File: config.mk
export PLATFORM = ihp-sg13g2
export DESIGN_NAME = hough_frame_ctrl
export DESIGN_NICKNAME = d
export VERILOG_FILES = /design/src/rtl/hough_frame_ctrl.sv
export SDC_FILE = /design/constraint.sdc
export NUM_CORES = 1
export LEC_CHECK = 0
export BUFFER_PORTS_ARGS = -buffer_cell sg13g2_buf_2
export CORE_MARGIN = 18
export CORE_UTILIZATION = 35
export CTS_CLUSTER_SIZE = 8
export DETAILED_ROUTE_END_ITERATION = 10
export PLACE_DENSITY_LB_ADDON = 0.15
export SYNTH_ARGS = -nofsm -noshare
export SYNTH_HDL_FRONTEND = slang
export SYNTH_SLANG_ARGS = --single-unit
File: constraint.sdc
create_clock -name Clk -period 1.7 [get_ports Clk]
set_input_delay 0.17 -clock Clk [delete_from_list [all_inputs] [get_ports Clk]]
set_output_delay 0.17 -clock Clk [all_outputs]
set_load 0.02 [all_outputs]
File: src/rtl/hough_frame_ctrl.sv
// Frame sequencer for the Hough pipeline: generates FrameIn/LineIn timing and pixel fetches,
// then waits for the pipeline to drain. Optional DRAIN watchdog: HOUGH_CTRL_TIMEOUT_EN.
module hough_frame_ctrl #(
  parameter int unsigned HBLANK  = 4,
  parameter int unsigned VBLANK  = 8,
  parameter int unsigned TIMEOUT = 4096
) (
  input  logic       Clk,
  input  logic       nReset,
  input  logic       Start,
  input  logic       Abort,
  input  logic [7:0] CfgWidth,
  input  logic [7:0] CfgHeight,
  input  logic       FrameRet,
  output logic       FrameIn,
  output logic       LineIn,
  output logic       PixelReq,
  output logic [7:0] PixelX,
  output logic [7:0] PixelY,
  output logic       Busy,
  output logic       Done,
  output logic       CfgErr,
  output logic       TimeoutErr
);

  typedef enum logic [2:0] {StIdle, StLine, StHbl, StDrain, StVbl} state_e;

  localparam logic [7:0] HblLast = 8'(HBLANK - 1);
  localparam logic [7:0] VblLast = 8'(VBLANK - 1);

  state_e     state_q, state_d;
  logic [7:0] w_q, w_d, h_q, h_d;
  logic [7:0] x_q, x_d, y_q, y_d;
  logic [7:0] blk_q, blk_d;
  logic       seen_q, seen_d;
  logic       done_q, done_d;
  logic       cfg_err_q, cfg_err_d;
  logic       tmo_q, tmo_d;

`ifdef HOUGH_CTRL_TIMEOUT_EN
  localparam logic [15:0] TmoLast = 16'(TIMEOUT - 1);
  logic [15:0] tcnt_q, tcnt_d;
`else
  logic unused_timeout;
  assign unused_timeout = ^TIMEOUT;
`endif

  always_comb begin
    state_d   = state_q;
    w_d       = w_q;
    h_d       = h_q;
    x_d       = x_q;
    y_d       = y_q;
    blk_d     = blk_q;
    seen_d    = seen_q;
    done_d    = 1'b0;
    cfg_err_d = 1'b0;
    tmo_d     = 1'b0;
`ifdef HOUGH_CTRL_TIMEOUT_EN
    tcnt_d    = tcnt_q;
`endif

    case (state_q)
      StIdle: begin
        if (Start) begin
          if (CfgWidth != 8'd0 && CfgHeight != 8'd0) begin
            w_d     = CfgWidth;
            h_d     = CfgHeight;
            x_d     = 8'd0;
            y_d     = 8'd0;
            seen_d  = 1'b0;
            state_d = StLine;
          end else begin
            cfg_err_d = 1'b1;
          end
        end
      end
      StLine: begin
        if (FrameRet) seen_d = 1'b1;
        if (x_q == w_q - 8'd1) begin
          x_d   = 8'd0;
          blk_d = 8'd0;
          if (y_q == h_q - 8'd1) begin
            y_d     = 8'd0;
            state_d = StDrain;
`ifdef HOUGH_CTRL_TIMEOUT_EN
            tcnt_d  = 16'd0;
`endif
          end else begin
            state_d = StHbl;
          end
        end else begin
          x_d = x_q + 8'd1;
        end
      end
      StHbl: begin
        if (FrameRet) seen_d = 1'b1;
        if (blk_q == HblLast) begin
          y_d     = y_q + 8'd1;
          x_d     = 8'd0;
          state_d = StLine;
        end else begin
          blk_d = blk_q + 8'd1;
        end
      end
      StDrain: begin
        if (FrameRet) seen_d = 1'b1;
        // Pipeline has drained once FrameRet has been high and is now low again.
        if (!FrameRet && seen_q) begin
          seen_d  = 1'b0;
          blk_d   = 8'd0;
          state_d = StVbl;
        end
`ifdef HOUGH_CTRL_TIMEOUT_EN
        else if (tcnt_q == TmoLast) begin
          seen_d  = 1'b0;
          tmo_d   = 1'b1;
          state_d = StIdle;
        end else begin
          tcnt_d = tcnt_q + 16'd1;
        end
`endif
      end
      StVbl: begin
        if (blk_q == VblLast) begin
          blk_d   = 8'd0;
          done_d  = 1'b1;
          state_d = StIdle;
        end else begin
          blk_d = blk_q + 8'd1;
        end
      end
      default: state_d = StIdle;
    endcase

    // Abort wins over everything, including a Start accepted in the same cycle.
    if (Abort) begin
      state_d   = StIdle;
      w_d       = w_q;
      h_d       = h_q;
      x_d       = 8'd0;
      y_d       = 8'd0;
      blk_d     = 8'd0;
      seen_d    = 1'b0;
      done_d    = 1'b0;
      cfg_err_d = 1'b0;
      tmo_d     = 1'b0;
`ifdef HOUGH_CTRL_TIMEOUT_EN
      tcnt_d    = 16'd0;
`endif
    end
  end

  always_ff @(posedge Clk) begin
    if (!nReset) begin
      state_q   <= StIdle;
      w_q       <= 8'd0;
      h_q       <= 8'd0;
      x_q       <= 8'd0;
      y_q       <= 8'd0;
      blk_q     <= 8'd0;
      seen_q    <= 1'b0;
      done_q    <= 1'b0;
      cfg_err_q <= 1'b0;
      tmo_q     <= 1'b0;
`ifdef HOUGH_CTRL_TIMEOUT_EN
      tcnt_q    <= 16'd0;
`endif
    end else begin
      state_q   <= state_d;
      w_q       <= w_d;
      h_q       <= h_d;
      x_q       <= x_d;
      y_q       <= y_d;
      blk_q     <= blk_d;
      seen_q    <= seen_d;
      done_q    <= done_d;
      cfg_err_q <= cfg_err_d;
      tmo_q     <= tmo_d;
`ifdef HOUGH_CTRL_TIMEOUT_EN
      tcnt_q    <= tcnt_d;
`endif
    end
  end

  always_comb begin
    LineIn     = (state_q == StLine);
    PixelReq   = LineIn;
    FrameIn    = (state_q == StLine) || (state_q == StHbl);
    PixelX     = LineIn ? x_q : 8'd0;
    PixelY     = LineIn ? y_q : 8'd0;
    Busy       = (state_q != StIdle);
    Done       = done_q;
    CfgErr     = cfg_err_q;
`ifdef HOUGH_CTRL_TIMEOUT_EN
    TimeoutErr = tmo_q;
`else
    TimeoutErr = 1'b0;
`endif
  end

endmodule
# --- Word-level counts from Yosys, hierarchy flattened ---
# Index checks and enable logic that the tools add are counted.
# Widths: inputs -> output; s select.
op_classes:
  n_addsub: 5
  eq_ne: 16
  mux: 31
  bitwise_logic: 5
  reduce_logical: 21
op_table:
  columns: ["operator", "count"]
  rows:
  - ["$mux 8", 13]
  - ["$pmux 8 s3", 2]
  - ["$pmux 8 s4", 1]
  - ["$add 8x1->8 const B", 3]
  - ["$mux 3", 6]
  - ["$eq 8x8->1", 2]
  - ["$reduce_bool 8->1", 2]
  - ["$sub 8x1->8 const B", 2]
  - ["$pmux 3 s5", 1]
  - ["$ne 2x2->1 const B", 6]
  - ["$reduce_and 4->1", 3]
  - ["$reduce_and 6->1", 2]
  - ["$reduce_bool 3->1", 3]
  - ["$eq 8x2->1 const B", 1]
  - ["$eq 8x3->1 const B", 1]
  - ["$mux 1", 7]
  - ["$eq 3x2->1 const B", 2]
  - ["$not 1->1", 5]
  - ["$ne 2x1->1 const B", 2]
  - ["$reduce_bool 4->1", 1]
  - ["$reduce_or 2->1", 2]
  - ["$reduce_or 4->1", 1]
  - ["$eq 3x1->1 const B", 1]
  - ["$eq 3x3->1 const B", 1]
  - ["7 further kinds", 8]
word_totals:
  reg_bits: 46
  in_bits: 21

# --- Longest topological paths before layout ---
# Gate-level depths: netlist of run 1.
depth:
  word_depth: 5
  ltp_mapped: 9
  ltp_nobuf: 6

# --- Worst setup path before layout of run 1 ---
# Ideal clock, no wire load.
synth_timing:
  path_type: "register -> register"
  startpoint: "register w_q[0]"
  endpoint: "register blk_q[6]"
  setup_time_ns: 0.132
  arrival_time_ns: 1.207
  required_time_ns: 1.568
  setup_slack_ns: 0.361
  path_stages_with_launch: 8
  path_buffers: 1
  period_less_slack_ns: 1.339
  path_cell_list: "dfrbpq_1 -> nor4_2 -> mux2_1 -> o21ai_1 -> nand4_1 -> a221oi_1 -> buf_2 -> a221oi_1"
synth_between:
  elab_chain_cells: 4
synth_rtl:
  columns: ["item", "line", "rtl"]
  rows:
  - ["from (decl)", "32", "logic [7:0] w_q, w_d, h_q, h_d;"]
  - ["from (signal assigned)", "171", "w_q <= w_d;"]
  - ["$sub 8x1->8", "80", "if (x_q == w_q - 8'd1) begin"]
  - ["$eq 8x8->1", "80", null]
  - ["$ne 2x1->1 (no line)", null, null]
  - ["$reduce_and 4->1 (no line)", null, null]
  - ["to (signal assigned)", "175", "blk_q <= blk_d;"]
  - ["to (decl)", "34", "logic [7:0] blk_q, blk_d;"]
# No other way between the ends.
# A chain may end at the register's enable or synchronous reset.

# --- Worst setup path after layout of run 1 ---
layout_timing:
  startpoint: "register w_q[0]"
  endpoint: "register y_q[6]"
layout_between:
  elab_chain_cells: 4
layout_rtl:
  columns: ["item", "line", "rtl"]
  rows:
  - ["$sub 8x1->8", "80", null]
  - ["$eq 8x8->1", "80", null]
  - ["$ne 2x1->1 (no line)", null, null]
  - ["$reduce_and 6->1 (no line)", null, null]
  - ["to (signal assigned)", "174", "y_q <= y_d;"]
  - ["to (decl)", "33", "logic [7:0] x_q, x_d, y_q, y_d;"]
# No other way between the ends.

==> results of run 1 <==
## synth_stat cells
master and count:
a21o_1 3, a21oi_1 35, a21oi_2 2, a221oi_1 8, a22oi_1 3, and2_1 30
and3_1 1, buf_1 9, buf_2 7, buf_4 1, dfrbpq_1 46, inv_1 20
mux2_1 23, nand2_1 19, nand2_2 1, nand2b_1 8, nand3_1 17, nand3b_1 1
nand4_1 5, nor2_1 21, nor2_2 1, nor2b_1 10, nor3_1 17, nor4_1 15
nor4_2 2, o21ai_1 18, or2_1 10, or3_1 1, or4_1 3, tiehi 1
tielo 1, xnor2_1 11, xor2_1 7
## per-stage QoR
step | cells | cell area (um2) | hold WS, ns
after floorplan | 402 | 5710 | 0.274
after CTS | 457 | 6230 | 0.108
final | 457 | 6230 | 0.112
after detailed placement | 446 | 6090 | 0.323
after global placement | 446 | 6090 | 0.321
after global routing | 457 | 6230 | 0.100
## state kept, by name, summed over array words and instances, names as in the netlist
register  count
blk_q         8
h_q           8
w_q           8
x_q           8
y_q           8
state_q       3
CfgErr        1
Done          1
seen_q        1
## where the power goes
part	switching [mW]	total, mW	internal [mW]
Combinational	0.0983	0.181	0.0831
Sequential	0.0139	1.50	1.48
Clock	0.260	0.460	0.199
## per-layer routing
metal | global-route usage [%] | vias to the layer above | wire length, um
Metal3 | 9.25 | 38 | 4690
Metal5 | 0 | - | 0
Metal4 | 0 | 0 | 208
Metal1 | - | 1446 | -
Metal2 | 14.8 | 1133 | 5800
## logic make-up after synthesis
group / count (synthesis) / synth area share, %
flops: 46 / 41.8
simple gates: 162 / 27.7
buf+inv: 37 / 4.68
other cells: 2 / 0.270
mux: 23 / 7.75
xor+xnor: 18 / 4.85
compound gates: 69 / 12.9
## layout make-up
cell class	instances	area (um2)
Fill cell	964	8690
Multi-Input combinational cell	272	2860
Sequential cell	46	2250
Timing Repair Buffer	61	521
Tie cell	47	341
Clock buffer	9	131
Inverter	20	111
Clock inverter	2	10.9
## cell usage in the layout, fill, tap and decap left out, drive strengths merged, types with 8 or more instances in the layout
cell type  count
a21oi         37
inv           22
nand2         20
xnor2         11
buf           70
nor4          17
dfrbpq        46
a221oi         8
mux2          23
nand2b         8
nor2          22
and2          30
nor2b         10
tiehi         46
nand3         17
o21ai         18
or2           10
nor3          17
## worst max-delay path, cell delays in order, from the launching register on
cell and delay [ns]:
dfrbpq_1 0.22, nor4_2 0.23, mux2_1 0.22, o21ai_1 0.09
nand4_1 0.16, buf_1 0.19, buf_1 0.15, a21oi_1 0.12
a21oi_1 0.08
## worst paths after layout
check,start,endpoint,depth (start not counted),slack [ns]
worst max-delay path,w_q[0]$_SDFFE_PN0P_,y_q[6]$_SDFFE_PP0P_,8,0.13
worst min-delay path,nReset,w_q[6]$_SDFFE_PN0P_,2,0.11
worst max register to register,w_q[0]$_SDFFE_PN0P_,y_q[6]$_SDFFE_PP0P_,8,0.13
worst min register to register,blk_q[7]$_SDFFE_PP0P_,blk_q[7]$_SDFFE_PP0P_,2,0.33
==> metrics.md, run 1 <==
| Metric | Value |
|---|---|
| Avg Cell Area, Syn | 15.1 um2 |
| VDD IR max | between 0.006 and 0.007 V |
| Synth top area cells | dfrbpq_1 42%, mux2_1 7.7%, a21oi_1 5.9% |
| Num rows | 32 |
| Largest fanout on the critical path | 7 |
| Initial Utilization | roughly 36% |
| CP Class | register to register |
| First-pass GRT wire length | approximately 17000 um |
| Clk sinks | 46 |
| DP HPWL | between 8000 and 9000 um |
| Power per Cell Area | 343 nW/um2 |
| Synth unique cells | 33 |
| Largest net degree at the start of global routing | 9 |
| Yosys top cell area share | a little over two fifths |
| IO Port Bufs | 42 |
| Total GRT Usage | a little under 6% |
| # resized after CTS | 0 |
| LEAKAGE | between 500 and 600 nW |
| Maximum root-to-sink buffer count | 2 |
| Vias per inst | between 5 and 6 |
| Tmin final | between 1.5 and 2 ns |
| Overflow after GRT | 0 |
| Maxcap violations | 0 |
| Syn. warnings | 1 |
| End-of-flow core utilization | about two fifths |
| Chip width | about 160 um |
| Post-route antenna net violation count | 0 |
| Post-route setup TNS | 0 ns |
| CTS tree | done |
| Cell taking the most area after synthesis | dfrbpq_1 |
| Max-slew violation count | 0 |
| Io pins | 44 |
| H-tree levels | 3 |
| Hold buffer count at cts | 0 |
| Via count | roughly 2600 |
| Final hold viol count | 0 |
| Worst-margin pin slew | about 0.35 ns |
| Vert. Die Dim | 160 um |
| Status | finished, final reports clean |
| Critical path capture point type | register |
| Number of global-route vias before repair | between 2000 and 3000 |
| Routability congestion estimate | between 0.4 and 0.5 |
| Tapcells | 0 |
| Fin worst setup slack | between 0.1 and 0.15 ns |
| Routed wire length | approximately 11000 um |
| Final Power | between 2 and 2.5 mW |
| Slew headroom | between 80% and 90% |
| Drt first pass iters | 4 |
| Antenna diodes | 0 |
| Max Clk Rate | ~0.64 GHz |
| Initial DRC count | 183 |
| Fin crit share | 92.2% |
| Hold Path Class | primary input to register |
| Worst-skew pair later-pin latency | 0.24 ns |
| Die area | 25600 um2 |
| Worst Skew | roughly 0.0068 ns |
| Core area | around 15000 um2 |
| Max-fanout violation count | 0 |
| Worst slack, placed | 0.116 ns |
| Post-route DRC | 0 |
| Post-synthesis instance area | between 5000 and 6000 um2 |
| Final Setup Violations | 0 |
| Postcts setup bufs | 0 |
| Clock slew at reported path FFs | roughly 0.050 ns |
| Register area share after synthesis | 41.8% |
| Antenna violations before repair | 0 |
| TritonCTS Buffers | 9 |
| Area delta synth->final | 15.7% |
| Share of cells above drive strength 1 | between 10% and 20% |
| Cells after Synth | roughly 360 |
| RSZ-0062 raised after global routing | false |
| Nets | ~480 |
| Flops & latches, synth | 46 |
| Worst EP arrival | ~1.7 ns |
| Worst Setup Start Kind | register |
| Clk Tree Root Cell | buf_4 |
| Avg WL per Cell | approximately 23 um |
| Worst path required time | 1.81 ns |
No activity file was read; power rests on OpenSTA's default activity.
==> run 2: changes to the inputs <==
--- a/config.mk
+++ b/config.mk
@@ -7,7 +7,7 @@
 export LEC_CHECK = 0
 export BUFFER_PORTS_ARGS = -buffer_cell sg13g2_buf_2
 export CORE_MARGIN = 18
-export CORE_UTILIZATION = 35
+export CORE_UTILIZATION = 58
 export CTS_CLUSTER_SIZE = 8
 export DETAILED_ROUTE_END_ITERATION = 10
 export PLACE_DENSITY_LB_ADDON = 0.15
==> run 2 against run 1 <==
Effect of this change:
- die area decreased by 32%
- final area increased by 0.29%
- utilization increased by 27 points
- fmax increased by 0.85%
- global-route usage increased by 2.4 points
- first-iteration DRC count increased by 3.3%
- clock-buffer cell count unchanged
==> metrics.md, run 2 (synthesized netlist as in run 1, its figures left out) <==
| Metric | Value |
|---|---|
| Min-Delay Path Depth | 2 |
| TritonCTS Buffers | 9 |
| Nets | 480 |
| Avg WL per Cell | 22.1 um |
| Post-DP Area | between 6000 and 7000 um2 |
| Postcts setup bufs | 0 |
| VDD IR max | between 0.005 and 0.006 V |
| Total GRT Usage | under 10% |
| Final Setup Violations | 0 |
| Area delta synth->final | 16.1% |
| Hold Path Class | primary input to register |
| Number of global-route vias before repair | approximately 2700 |
| CP Class | register to register |
| Largest fanout on the critical path | 7 |
| Worst-margin pin slew | 0.323 ns |
| Max Clk Rate | 0.643 GHz |
| Via count | around 2700 |
| Hold buffer count at cts | 0 |
| Largest net degree at the start of global routing | 9 |
| Tapcells | 0 |
| Num rows | 25 |
| Worst-skew pair later-pin latency | approximately 0.23 ns |
| Worst Skew | 0.00524 ns |
| Maxcap violations | 0 |
| Metal3 WL | 4370 um |
| Fin crit share | around nine tenths |
| Worst Setup Start Kind | register |
| Clk Tree Root Cell | buf_4 |
| Metal4 wire len | about 370 um |
| Routability congestion estimate | roughly 0.50 |
| Clock slew at reported path FFs | 0.05 ns |
| Antenna diodes | 0 |
| Drt first pass iters | 4 |
| Most frequent cells in the layout | 46 x dfrbpq_1, 46 x tiehi, 46 x buf_2, 35 x a21oi_1, 30 x and2_1 |
| Die area | ~18000 um2 |
| Post-placement cell count | roughly 450 |
| First-pass GRT wire length | about 16000 um |
| Io pins | 44 |
| Post-route DRC | 0 |
| Core area | between 9000 and 10000 um2 |
| Vias per inst | roughly 5.9 |
| Tmin final | ~1.6 ns |
| End-of-flow core utilization | ~70% |
| DP HPWL | roughly 8000 um |
| R2r worst-path depth | 8 |
| Register area | 2250 um2 |
| R2R Setup Slk | about 0.15 ns |
| RSZ-0062 raised after global routing | false |
| Maximum root-to-sink buffer count | 2 |
| Final Power | roughly 2.1 mW |
| Worst path required time | ~1.8 ns |
| Max-fanout violation count | 0 |
| FF-to-FF End | y_q[3]$_SDFFE_PP0P_ |
| CTS tree | done |
| Fin worst setup slack | 0.145 ns |
| Metal2 WL | 5400 um |
| Initial Utilization | about three fifths |
| LEAKAGE | 200 nW |
| Chip width | approximately 130 um |
| Slew headroom | just under 90% |
| Worst EP arrival | between 1.5 and 2 ns |
| Antenna violations before repair | 0 |
| H-tree levels | 3 |
| Setup crit start | w_q[1]$_SDFFE_PN0P_ |
| Share of cells above drive strength 1 | a little over an eighth |
| Status | finished, final reports clean |
| Routed wire length | a little over 10000 um |
| Non-Filler Cell Area, Final | 6250 um2 |
| Initial DRC count | roughly 190 |
| IO Port Bufs | 42 |
| Multi-input gate area | approximately 2900 um2 |
| Critical path capture point type | register |
| HP Start | nReset |
| Overflow after GRT | 0 |
| Max-slew violation count | 0 |
| Clk sinks | 46 |
| Power per Cell Area | around 340 nW/um2 |
| Fin cells | around 460 |
| Reg-to-Reg Start | w_q[1]$_SDFFE_PN0P_ |
| Hold WS | 0.123 ns |
| Worst slack, placed | approximately 0.1 ns |
| FILL cells | roughly 460 |
| Final hold viol count | 0 |
| Post-route antenna net violation count | 0 |
| Post-route setup TNS | 0 ns |
| WHS Endpoint | h_q[3]$_SDFFE_PN0P_ |
| Vert. Die Dim | about 130 um |
run 2: how the worst max path moves through the flow:
stage	to	slack, ns	cells after the start
after floorplan	blk_q[6]$_SDFFE_PP0P_	0.36	7
after global placement	y_q[3]$_SDFFE_PP0P_	0.15	8
after detailed placement	y_q[3]$_SDFFE_PP0P_	0.1	8
after CTS	y_q[3]$_SDFFE_PP0P_	0.09	8
after global routing	PixelY[5]	0.03	7
final	y_q[3]$_SDFFE_PP0P_	0.15	8
run 2: area by class of cell:
| type | count | area share, % |
|---|---|---|
| Clock buffer | 9 | 2.09 |
| Clock inverter | 2 | 0.174 |
| Inverter | 20 | 1.74 |
| Multi-Input combinational cell | 272 | 45.8 |
| Sequential cell | 46 | 36.1 |
| Tie cell | 47 | 5.46 |
| Timing Repair Buffer | 63 | 8.65 |
run 2: repair_timing:
item,in CTS,in global routing
gates resized for setup,0,3
setup endpoints to repair,0,15
endpoints found under the hold margin,0,0
run 2: worst max-delay path: stages, from the launching register on:
cell	delay, ns
dfrbpq_1	0.22
nor4_2	0.22
nand3_1	0.17
mux2_1	0.18
nand4_1	0.17
buf_2	0.15
buf_2	0.13
a21oi_1	0.09
a221oi_1	0.09
run 2: report_power, final:
group          internal, mW  switching (mW)  total (mW)
Sequential             1.48          0.0147        1.50
Combinational        0.0837          0.0975       0.181
Clock                 0.198           0.244       0.442
run 2: metal layers:
layer,track usage (%),part of all wire [%]
Metal2,21.7,53
Metal3,12.4,43
Metal4,0.0542,3.6
Metal5,0,0
